$ cat config.mk
export PLATFORM = ihp-sg13g2
export DESIGN_NAME = mips_mem_arbiter
export DESIGN_NICKNAME = d
export VERILOG_FILES = /design/src/rtl/mips_mem_pkg.sv /design/src/rtl/mips_mem_arb_pick.sv /design/src/rtl/mips_mem_arbiter.sv
export SDC_FILE = /design/constraint.sdc
export NUM_CORES = 1
export LEC_CHECK = 0
export BUFFER_PORTS_ARGS = -buffer_cell sg13g2_buf_2
export CORE_MARGIN = 20
export CORE_UTILIZATION = 43
export CTS_CLUSTER_DIAMETER = 80
export DETAILED_ROUTE_END_ITERATION = 6
export PLACE_DENSITY = 0.88
export SYNTH_ARGS = -nofsm -noshare
export SYNTH_HDL_FRONTEND = slang
export SYNTH_HIERARCHICAL = 1
export SYNTH_SLANG_ARGS = --single-unit
$ cat constraint.sdc
create_clock -name clk -period 2.4 [get_ports clk]
set_clock_uncertainty 0.05 [all_clocks]
set_input_delay 0.12 -clock clk [delete_from_list [all_inputs] [get_ports clk]]
set_output_delay 0.12 -clock clk [all_outputs]
set_load 0.005 [all_outputs]
$ cat src/rtl/mips_mem_pkg.sv
// Shared types and constants for the MIPS data-memory port arbiter.
// Address range and alignment helpers live here so every user agrees.
package mips_mem_pkg;

  typedef enum logic [1:0] {
    IDLE,
    LAUNCH,
    RWAIT
  } state_t;

  localparam int MEM_AW     = 7;
  localparam int WORD_BYTES = 4;
  localparam int STRK_W     = 4;

  localparam logic [31:0] ADDR_LIMIT =
    32'(WORD_BYTES * (1 << MEM_AW));

  function automatic logic addr_bad(
    input logic [31:0] a
  );
    return (a[1:0] != 2'b00) || (a >= ADDR_LIMIT);
  endfunction

endpackage

$ cat src/rtl/mips_mem_arb_pick.sv
// Winner select between fetch and load/store, with the
// starvation streak update applied at arbitration points.
module mips_mem_arb_pick
  import mips_mem_pkg::*;
#(
  parameter int MAX_LS_STREAK = 4
) (
  input  logic              i_if_req,
  input  logic              i_ls_req,
  input  logic [STRK_W-1:0] i_streak,
  output logic              o_pick_if,
  output logic              o_pick_ls,
  output logic [STRK_W-1:0] o_streak
);

  logic w_starve;

  assign w_starve =
    i_if_req && (i_streak == STRK_W'(MAX_LS_STREAK));

  always_comb begin
    o_pick_ls = i_ls_req && !w_starve;
    o_pick_if = i_if_req && !o_pick_ls;
    o_streak  = i_streak;
    unique case (1'b1)
      o_pick_if: o_streak = '0;
      o_pick_ls: o_streak = i_if_req ? i_streak + 1'b1 : '0;
      default:   o_streak = i_streak;
    endcase
  end

endmodule

$ cat src/rtl/mips_mem_arbiter.sv
// Shares one SRAM port between instruction fetch and load/store,
// with configurable read latency and a fetch starvation guard.
module mips_mem_arbiter
  import mips_mem_pkg::*;
#(
  parameter int READ_LAT      = 1,
  parameter int MAX_LS_STREAK = 4
) (
  input  logic              clk,
  input  logic              rst,
  input  logic              if_req,
  input  logic [31:0]       if_addr,
  output logic              if_gnt,
  output logic              if_rvalid,
  output logic [31:0]       if_rdata,
  input  logic              ls_req,
  input  logic              ls_we,
  input  logic [31:0]       ls_addr,
  input  logic [31:0]       ls_wdata,
  output logic              ls_gnt,
  output logic              ls_rvalid,
  output logic [31:0]       ls_rdata,
  output logic              err,
  output logic              CEN,
  output logic              WEN,
  output logic              OEN,
  output logic [MEM_AW-1:0] A,
  output logic [31:0]       Data2Mem,
  input  logic [31:0]       ReadDataMem
);

  localparam logic [1:0] CNT_INIT = 2'(READ_LAT - 1);

  state_t            r_state;
  state_t            w_state_n;
  logic [1:0]        r_cnt;
  logic [1:0]        w_cnt_n;
  logic [STRK_W-1:0] r_streak;
  logic [STRK_W-1:0] w_streak_n;

  logic              r_we;
  logic              r_bad;
  logic              r_is_if;
  logic [MEM_AW-1:0] r_a;
  logic [31:0]       r_wdata;
  logic              r_if_gnt;
  logic              r_ls_gnt;
  logic              r_err;
  logic              r_if_rvalid;
  logic              r_ls_rvalid;
  logic [31:0]       r_if_rdata;
  logic [31:0]       r_ls_rdata;

  logic              w_pick_if;
  logic              w_pick_ls;
  logic              w_last;
  logic              w_arb;
  logic              w_go;
  logic              w_launch_ok;
  logic [31:0]       w_addr;

  mips_mem_arb_pick #(
    .MAX_LS_STREAK(MAX_LS_STREAK)
  ) u_pick (
    .i_if_req (if_req),
    .i_ls_req (ls_req),
    .i_streak (r_streak),
    .o_pick_if(w_pick_if),
    .o_pick_ls(w_pick_ls),
    .o_streak (w_streak_n)
  );

  // Errored launches finish like writes, so they re-arbitrate too.
  assign w_last = (r_state == RWAIT) && (r_cnt == 2'd0);
  assign w_arb  = (r_state == IDLE)
               || ((r_state == LAUNCH) && (r_we || r_bad))
               || w_last;
  assign w_go   = w_arb && (w_pick_if || w_pick_ls);
  assign w_addr = w_pick_ls ? ls_addr : if_addr;

  always_ff @(posedge clk or posedge rst) begin
    if (rst) begin
      r_state <= IDLE;
      r_cnt   <= 2'd0;
    end else begin
      r_state <= w_state_n;
      r_cnt   <= w_cnt_n;
    end
  end

  always_comb begin
    w_state_n = r_state;
    w_cnt_n   = r_cnt;
    if (w_arb) begin
      w_state_n = w_go ? LAUNCH : IDLE;
    end else begin
      unique case (r_state)
        LAUNCH: begin
          w_state_n = RWAIT;
          w_cnt_n   = CNT_INIT;
        end
        RWAIT:   w_cnt_n = r_cnt - 2'd1;
        default: w_cnt_n = r_cnt;
      endcase
    end
  end

  always_ff @(posedge clk or posedge rst) begin
    if (rst) begin
      r_streak    <= '0;
      r_we        <= 1'b0;
      r_bad       <= 1'b0;
      r_is_if     <= 1'b0;
      r_a         <= '0;
      r_wdata     <= '0;
      r_if_gnt    <= 1'b0;
      r_ls_gnt    <= 1'b0;
      r_err       <= 1'b0;
      r_if_rvalid <= 1'b0;
      r_ls_rvalid <= 1'b0;
      r_if_rdata  <= '0;
      r_ls_rdata  <= '0;
    end else begin
      r_if_gnt    <= 1'b0;
      r_ls_gnt    <= 1'b0;
      r_err       <= 1'b0;
      r_if_rvalid <= 1'b0;
      r_ls_rvalid <= 1'b0;
      if (w_arb) begin
        r_streak <= w_streak_n;
      end
      if (w_go) begin
        r_if_gnt <= w_pick_if;
        r_ls_gnt <= w_pick_ls;
        r_err    <= addr_bad(w_addr);
        r_bad    <= addr_bad(w_addr);
        r_we     <= w_pick_ls && ls_we;
        r_is_if  <= w_pick_if;
        r_a      <= w_addr[MEM_AW+1:2];
        if (w_pick_ls) begin
          r_wdata <= ls_wdata;
        end
      end
      // r_is_if still names the finishing read here.
      if (w_last) begin
        if (r_is_if) begin
          r_if_rvalid <= 1'b1;
          r_if_rdata  <= ReadDataMem;
        end else begin
          r_ls_rvalid <= 1'b1;
          r_ls_rdata  <= ReadDataMem;
        end
      end
    end
  end

  assign w_launch_ok = (r_state == LAUNCH) && !r_bad;

  assign CEN      = !w_launch_ok;
  assign WEN      = !(w_launch_ok && r_we);
  assign OEN      = !((w_launch_ok && !r_we)
                   || (r_state == RWAIT));
  assign A        = r_a;
  assign Data2Mem = r_wdata;

  assign if_gnt    = r_if_gnt;
  assign ls_gnt    = r_ls_gnt;
  assign err       = r_err;
  assign if_rvalid = r_if_rvalid;
  assign ls_rvalid = r_ls_rvalid;
  assign if_rdata  = r_if_rdata;
  assign ls_rdata  = r_ls_rdata;

endmodule

* Yosys cells after proc, flatten, opt, wreduce, memory -nomap -nowiden
Cells that the tools add are included.
Widths: inputs -> output; s select.
** Word-level totals
- Bits in registers :: 119
- Input bits :: 133
- Output and inout port bits :: 111
- Word-level logic and storage cells :: 71
** Cells by class
- $add $sub $neg :: 2
- Magnitude comparators :: 1
- Eq/ne operators :: 3
- Multiplexer cells :: 14
- Bitwise operators :: 2
- Reductions and logical operators :: 34
** Operator list (number)
- $ge 32x10->1 const B :: 1
- $mux 32 :: 1
- $logic_and 1x1->1 :: 10
- $reduce_and 2->1 :: 5
- $mux 1 :: 8
- $pmux 4 s2 :: 1
- $reduce_bool 2->1 :: 4
- $logic_not 1->1 :: 7
- $logic_or 1x1->1 :: 6
- $add 4x1->4 const B :: 1
- $eq 4x3->1 const B :: 1
- $logic_not 2->1 :: 2
- $mux 2 :: 2
- $mux 4 :: 1
- $pmux 2 s2 :: 1
- $eq 2x1->1 const B :: 1
- $eq 2x2->1 const B :: 1
- $not 1->1 :: 2
- $sub 2x1->2 const B :: 1

* Depth between registers and ports, before layout
Gate-level depths: netlist of the first run.
- Depth in word-level cells :: 10
- Mapped depth :: 9
- Gate-level depth less buffers :: 8

* By module
Netlist of the first run, hierarchy kept.
** Modules (own cells, without submodules)
- mips_mem_arbiter :: instances 1, cells each 318, area each 8745.4 um2, sequential area each 5829.7 um2
- mips_mem_arb_pick :: instances 1, cells each 25, area each 246.7 um2, sequential area each 0.0 um2

* Least setup slack after synthesis of the first run
Ideal clock, no wire load.
- Path kind :: register -> register
- Start point :: register r_streak[1]
- End point :: register r_bad
- Library setup time :: 119 ps
- Data arrival time :: 1094 ps
- Data required time :: 2231 ps
- Slack :: 1137 ps
- Cell stages (with the launch flop) :: 10
- Buffers on the path :: 1
- Period minus slack after synthesis :: 1263 ps
- Path through :: dfrbpq_1 -> nor2_2 -> nand4_1 -> and2_1 -> buf_4 -> nor4_1 -> nand4_1 -> nor2_1 -> nor3_2 -> a21o_1
** On the way
- Longest elaborated chain between the ends :: 8
** RTL lines
- from (decl) :: line mips_mem_arbiter.sv:38 : logic [STRK_W-1:0] r_streak;
- from (signal assigned) :: line mips_mem_arbiter.sv:130 : r_streak <= w_streak_n;
- $eq 4x3->1 * :: line mips_mem_arb_pick.sv:19 : i_if_req && (i_streak == STRK_W'(MAX_LS_STREAK));
- $logic_and 1x1->1 * :: line mips_mem_arb_pick.sv:19
- $logic_not 1->1 * :: line mips_mem_arb_pick.sv:22 : o_pick_ls = i_ls_req && !w_starve;
- $logic_and 1x1->1 * :: line mips_mem_arb_pick.sv:22
- via w_pick_ls :: line mips_mem_arbiter.sv:55 : logic w_pick_ls;
- branches (longest 4 deep; another with $ge 32x10->1)
- to (signal assigned) :: line mips_mem_arbiter.sv:136 : r_bad <= addr_bad(w_addr);
- to (decl) :: line mips_mem_arbiter.sv:42 : logic r_bad;
Mark *: on every way through the listed nets, which the timed path passes.
A chain may end at the register's enable or synchronous reset.

* Worst setup path after layout of the first run
- Start point :: register r_streak[1]
- End point :: register r_wdata[27], in the netlist Data2Mem[27]
** On the way
- Longest elaborated chain between the ends :: 9
** RTL lines
- $eq 4x3->1 * :: line mips_mem_arb_pick.sv:19
- $logic_and 1x1->1 * :: line mips_mem_arb_pick.sv:19
- $logic_not 1->1 * :: line mips_mem_arb_pick.sv:22
- $logic_and 1x1->1 * :: line mips_mem_arb_pick.sv:22
- via w_pick_ls :: line mips_mem_arbiter.sv:55
- $logic_not 1->1 :: line mips_mem_arb_pick.sv:23 : o_pick_if = i_if_req && !o_pick_ls;
- $logic_and 1x1->1 :: line mips_mem_arb_pick.sv:23
- $logic_or 1x1->1 :: line mips_mem_arbiter.sv:78 : assign w_go = w_arb && (w_pick_if || w_pick_ls);
- $logic_and 1x1->1 :: line mips_mem_arbiter.sv:78
- $reduce_and 2->1 (no line) *
- to (signal assigned) :: line mips_mem_arbiter.sv:141 : r_wdata <= ls_wdata;
- to (decl) :: line mips_mem_arbiter.sv:45 : logic [31:0] r_wdata;
Mark *: on every way through the listed nets, which the timed path passes. The rest lies on a longest branch.

==> results of run 1 <==
==> cell type report <==
cell class                 instances  area, µm²
fill                             754       6100
timing repair buffer             363       3810
inverter                           9      54.43
clock inverter                     9      48.99
sequential                       119       5830
clock buffer                      49       1504
multi-input combinational        201       2792
==> registers in the layout, indices dropped and copies added (netlist names), 2 cells and up <==
signal / count
A: 7
Data2Mem: 32
if_rdata: 32
r_state: 2
r_cnt: 2
r_streak: 4
ls_rdata: 32
==> critical path: stages (launching register included) <==
cell and delay, ns:
dfrbpq_1 0.24, nor2_2 0.10, nand4_1 0.14, and2_1 0.15, nand3_1 0.08, buf_1 0.24
buf_1 0.18, buf_1 0.22, mux2_1 0.21
==> power groups by stage <==
stage	Combinational (mW)	Sequential [mW]	Clock, mW
after floorplan	1.01	4.30	0
after global placement	1.84	4.33	0
after detailed placement	1.90	4.37	0
after CTS	2.00	4.36	2.78
after global routing	2.17	4.44	2.90
final	2.01	4.37	2.77
==> metrics by stage <==
stage	util (%)	total power, mW
6_report	69.71	9.152
5_1_grt	69.71	9.505
4_1_cts	69.71	9.141
3_5_place_dp	55.43	6.266
3_3_place_gp	55.43	6.170
2_1_floorplan	-	5.308
==> Yosys cell counts (2+ instances only) <==
library cell  number  area [µm²]
inv_1              7       38.10
nand3_1            7       63.50
buf_16             3       136.1
buf_4              7       101.6
nor2_2             2       21.77
buf_8              3       70.76
dfrbpq_1         119        5830
nand2_1           15       108.9
nor4_1            11       119.8
nor2_1             7       50.80
inv_2              2       14.52
nand4_1            3       32.66
nor2b_1            4       36.29
nand2_2            3       32.66
nor3_2             2       32.66
and2_1             8       72.58
a21oi_1           11       99.79
a21o_1             3       38.10
o21ai_1           14       127.0
mux2_1           101        1833
==> kinds of logic (layout without fill, tap and decap cells) <==
group / count (synthesis) / count (layout)
flip-flops: 119 / 119
multiplexers: 101 / 101
AND/OR/NAND/NOR: 69 / 69
AO/OA/AOI/OAI: 29 / 29
buffers and inverters: 23 / 430
XOR/XNOR: 2 / 2
==> how the worst max path moves through the flow <==
stage,startpoint,to
CTS,r_streak[1],Data2Mem[27]
floorplan,rst,A[0]
finish,r_streak[1],Data2Mem[27]
global route,r_streak[1],Data2Mem[27]
detailed placement,r_streak[1],Data2Mem[27]
global placement,r_streak[1],Data2Mem[21]
==> per-layer routing <==
layer   track usage, %  vias up
Metal1               -     2123
Metal2           27.07     2060
Metal3           13.43      138
Metal4          0.3063        2
Metal5               0        -
==> results.py, run 1 <==
metrics = {
    "setup_path": {
        "ff2ff_setup_slack_ns": 0.66,
        "reg2regPathDepth": 8,
        "cp.arrival_ns": 1.92,
        "rr_endpoint": "Data2Mem[27]",
        "critPathLaunchType": "flop",
        "rr_startpoint": "r_streak[1]",
        "cp_data_required_time_ns": 2.59,
        "critPathKind": "flop to flop",
        "cp-end-kind": "flop",
        "crit_fanout": 8,
    },
    "worst_hold_path": {
        "min_to": "err",
        "min_from": "if_addr[23]",
        "holdPathStages": 5,
        "hp-class": "input pin to flop",
    },
    "global_routing": {
        "grt_max_degree": 17,
        "grt_overflow_total": 0,
        "antenna_found_initial": 0,
        "grt_pass1_wl_um": 36450,
        "grt_pass1_vias": 4573,
        "grt_use_total_pct": 9.783,
    },
    "final_layout": {
        "drive_gt1_share_pct": 40.40,
        "fin_area_um2": 14040,
        "final_nets": 876,
        "final_common_cell": "buf_2",
        "layout_common_cells": "243 x buf_2, 119 x dfrbpq_1, 101 x mux2_1",
        "antenna_cells": 0,
        "final_cells": 750,
        "synthToLayoutAreaGrowth_pct": 56.13,
    },
    "timing": {
        "holdWs_ns": 0.04334,
        "fin_crit_sh_pct": 72.47,
        "tightestPinTransition_ns": 0.2466,
        "drv_slew": 0,
        "hold_violations": 0,
        "rsz0062_at_grt": "no",
        "drv_fanout": 1,
        "finalSetupTns_ns": 0,
        "slew_headroom_pct": 90.16,
        "fin_ws_ns": 0.6607,
        "finalCriticalPeriod_ns": 1.739,
        "fmax_mhz": 574.9,
        "setup_violations": 0,
    },
    "floorplan": {
        "die_y_um": 184.6,
        "core_area_um2": 20140,
        "taps": 0,
        "rows": 37,
        "dieWidth_um": 184.6,
        "io-pin-count": 244,
        "start_util_pct": 44.65,
        "die-area_um2": 34080,
    },
    "synthesis": {
        "synth_xor_xnor_area_share_pct": 0.3228,
        "ys_types": 31,
        "synth_simple_gate_area_share_pct": 7.284,
        "synthMuxAreaShare_pct": 20.38,
        "synth_comb_area_leader": "multiplexers",
        "syn-num-nets": 476,
        "synthFlopType": "dfrbpq_1",
        "synth_compound_area_share_pct": 3.067,
        "avgSynthCellArea_um2": 26.22,
        "synth.yosys.seq_area_share_pct": 64.83,
        "synth_area_um2": 8992,
        "ys_warn_count": 4,
        "ys_ff_latch": 119,
        "synthCells": 343,
    },
    "power_and_ir_drop": {
        "p_sw_mw": 1.964,
        "pwr_density_cell_nw_per_um2": 651.9,
        "swShare_pct": 21.45,
        "sequentialPowerShare_pct": 47.7,
        "power_frac_clock_pct": 30.3,
        "p_leak_nw": 552.8,
        "comb_power_share_pct": 22.0,
        "p_int_mw": 7.188,
        "max-vdd-ir-drop_mv": 7.509,
    },
    "place": {
        "place_area_um2": 11160,
        "pre_cts_ws_ns": 0.7068,
        "dp_cells": 611,
        "port_buffers": 243,
        "gp_congestion": 0.5894,
        "dp_hpwl_um": 17630,
    },
    "routing": {
        "ant_nets": 0,
        "remaining_drc_errors": 0,
        "dr_wl_metal3_um": 9976,
        "top_layer": "Metal5",
        "wl_per_cell_um": 33.90,
        "first_iter_violations": 318,
        "wl_metal2_um": 14650,
        "first_pass_iters": 5,
        "viasPerCell": 5.764,
        "routed_wirelength_um": 25420,
        "vias": 4323,
        "metal4WireLength_um": 796,
    },
    "clocking": {
        "cts_tree": "built",
        "clkLatencyLatePin_ns": 0.36,
        "clock_sinks": 119,
        "htree_num_levels": 5,
        "cts_made_buffers": 49,
        "path_clk_slew_ns": 0.02,
        "cts_setup_buffers": 0,
        "cts_resized": 0,
        "cts.path.max_buffers": 3,
        "cts-root-buf": "buf_8",
        "cts_hold_buf": 81,
    },
    "status": {
        "violations": "fanout limit",
        "status": "complete, but fails checks",
    },
    "job": {
        "max_cap_violations": 0,
    },
}
Power figures use the tool's default switching activity.
==> inputs of run 2 (changes only) <==
ABC_AREA = 1   (was unset)
CORE_UTILIZATION = 44   (was 43)
PLACE_DENSITY = 0.89   (was 0.88)
clock period = 1.5 ns   (was 2.4 ns; I/O delays follow)
==> run 2 against run 1 <==
Fmax grew 31%. Via count grew 9.0%. Combinational power grew 68%. Die area grew 0.69%. Critical path type unchanged. Synthesized cell count grew 29%. Largest power group unchanged. Worst hold slack gained 0.0046 ns. Sequential power grew 60%. Critical path depth is the same. The flow still finishes with violations (fanout limit). Register-to-register slack lost 0.49 ns. Critical endpoint is now r_streak[1]. Clock-buffer cell count is the same. Utilization grew 1.8 points. Setup slack lost 0.49 ns.
==> results.py, run 2 <==
metrics = {
    "status": {
        "status": "complete, but fails checks",
        "violations": "fanout limit",
    },
    "synthesis": {
        "yosys-top-cells-area": "dfrbpq_1 63%, mux2_1 13%, o21ai_1 5.5%, nand2_1 4.8%, buf_8 3.3%",
        "synth_comb_area_leader": "multiplexers",
        "synthCells": 442,
        "synth_most_common_cell": "dfrbpq_1",
        "synth_area_um2": 9282,
        "synth_top_area_share_pct": 62.80,
        "synthFlopType": "dfrbpq_1",
        "synthMuxAreaShare_pct": 13.29,
        "synth_simple_gate_area_share_pct": 11.26,
        "syn-num-nets": 575,
        "synthTopCellsByCount": "119 x dfrbpq_1, 68 x mux2_1, 62 x nand2_1",
        "ys_ff_latch": 119,
        "ys_types": 23,
        "synth_compound_area_share_pct": 5.805,
        "synth.yosys.seq_area_share_pct": 62.80,
        "synth_xor_xnor_area_share_pct": 0.1564,
        "synth_top_area_cell": "dfrbpq_1",
        "avgSynthCellArea_um2": 21.00,
        "ys_warn_count": 4,
    },
    "global_routing": {
        "grt_pass1_wl_um": 38750,
        "use_metal4_pct": 1.189,
        "grt_use_total_pct": 10.40,
        "gr-usage-metal2_pct": 27.75,
        "antenna_found_initial": 0,
        "grt_max_degree": 17,
        "grtUsagemetal3_pct": 14.36,
        "grt_overflow_total": 0,
        "grt.busiest_layer": "Metal2",
        "grt_pass1_vias": 4825,
    },
    "clocking": {
        "cts_resized": 0,
        "cts_tree": "built",
        "cts-root-buf": "buf_8",
        "clock_sinks": 119,
        "htree_num_levels": 5,
        "path_clk_slew_ns": 0.02,
        "cts_made_buffers": 49,
        "cts.path.max_buffers": 3,
        "clkLatencyLatePin_ns": 0.36,
    },
    "final_layout": {
        "drive_gt1_share_pct": 38.07,
        "final_core_util_pct": 71.47,
        "final_nets": 985,
        "fin_area_um2": 14490,
        "layout_common_cells": "250 x buf_2, 119 x dfrbpq_1, 83 x dlygate4sd3_1",
        "antenna_cells": 0,
        "final_common_cell": "buf_2",
        "synthToLayoutAreaGrowth_pct": 56.10,
        "num-fill-cells": 782,
    },
    "place": {
        "dp_hpwl_um": 17490,
        "pre_cts_ws_ns": 0.1949,
        "gp_congestion": 0.5774,
        "port_buffers": 243,
        "place_area_um2": 11580,
    },
    "timing": {
        "fin_ws_ns": 0.1676,
        "drv_slew": 0,
        "setup_violations": 0,
        "hold_violations": 0,
        "drv_fanout": 1,
        "finalSetupTns_ns": 0,
        "rsz0062_at_grt": "no",
        "slew_headroom_pct": 89.64,
        "fmax_mhz": 750.5,
        "fin_crit_sh_pct": 88.83,
        "tightestPinTransition_ns": 0.2597,
        "finalCriticalPeriod_ns": 1.332,
    },
    "routing": {
        "remaining_drc_errors": 0,
        "routed_wirelength_um": 27110,
        "first_iter_violations": 262,
        "ant_nets": 0,
        "first_pass_iters": 4,
        "vias": 4713,
        "wl_per_cell_um": 31.56,
        "viasPerCell": 5.487,
    },
    "power_and_ir_drop": {
        "pwr_density_cell_nw_per_um2": 1024,
        "max-vdd-ir-drop_mv": 19.77,
        "p_total_mw": 14.84,
        "p_leak_nw": 524.7,
    },
    "floorplan": {
        "core_area_um2": 20270,
        "die_y_um": 185.2,
        "start_util_pct": 45.78,
        "io-pin-count": 244,
        "taps": 0,
        "dieWidth_um": 185.2,
        "die-area_um2": 34320,
        "rows": 37,
    },
    "setup_path": {
        "cp.arrival_ns": 1.52,
        "critPathKind": "flop to flop",
        "cp_data_required_time_ns": 1.69,
        "critPathLaunchType": "flop",
        "slowest_stage": "dlygate4sd3_1",
        "crit_path_max_incr_delay_ns": 0.39,
        "cp-end-kind": "flop",
        "cp_cell_sequence": "nor2_2 > nand2_2 > nor2_2 > nor2_2 > nand2_2 > o21ai_1 > dlygate4sd3_1 > mux2_1",
        "crit_fanout": 7,
        "crit_path_frequent_cell": "nor2_2",
    },
    "job": {
        "max_cap_violations": 0,
    },
    "worst_hold_path": {
        "hp-class": "input pin to flop",
    },
}
==> run 2: power breakdown <==
group | switching [mW] | internal [mW]
clock network | 1.28 | 3.17
logic | 1.49 | 1.89
registers | 0.624 | 6.38
==> run 2: layout make-up <==
type | count | area [µm²] | area share (%)
sequential | 119 | 5830 | 40.23
clock buffer | 49 | 1504 | 10.38
multi-input combinational | 258 | 2832 | 19.55
clock inverter | 9 | 48.99 | 0.3381
timing repair buffer | 375 | 3990 | 27.54
inverter | 49 | 284.9 | 1.966
==> run 2: cells by family after synthesis <==
| logic type | after synthesis |
|---|---|
| AND/OR/NAND/NOR | 130 |
| flip-flops | 119 |
| multiplexers | 68 |
| buffers and inverters | 65 |
| AO/OA/AOI/OAI | 59 |
| XOR/XNOR | 1 |
==> run 2: metal layers <==
| layer | wire length (µm) | vias up |
|---|---|---|
| Metal5 | 0 | - |
| Metal4 | 1291 | 0 |
| Metal3 | 10680 | 157 |
| Metal2 | 15140 | 2181 |
| Metal1 | - | 2375 |
==> run 2: per-stage QoR <==
stage | hold WS (ns) | instances
2_1_floorplan | 0.1244 | 442
3_3_place_gp | 0.1967 | 718
3_5_place_dp | 0.2013 | 718
4_1_cts | 0.03675 | 859
5_1_grt | 0.08184 | 859
6_report | 0.04796 | 859
==> run 2: final timing paths <==
kind                        startpoint            to  slack, ns  cells past startpoint
setup / recovery           r_streak[0]   r_streak[1]       0.17                      8
hold / removal              ls_addr[1]           err       0.05                      7
setup reg to reg           r_streak[0]   r_streak[1]       0.17                      8
hold reg to reg                   A[2]          A[2]       0.24                      2
max in group asynchronous          rst  if_rdata[10]       0.58                      5
min in group asynchronous          rst  Data2Mem[23]       0.33                      3
==> run 2: worst max-delay path, delay by kind of cell (launching register included) <==
family / cells / cell delay [ns]
multiplexers: 1 / 0.09
AO/OA/AOI/OAI: 1 / 0.09
buffers and inverters: 1 / 0.39
AND/OR/NAND/NOR: 5 / 0.36
flip-flops: 1 / 0.25
==> run 2: repair_timing <==
action                                 CTS  global route
endpoints found under the hold margin  109             0
setup buffers                            0             0
hold buffers                            83             0
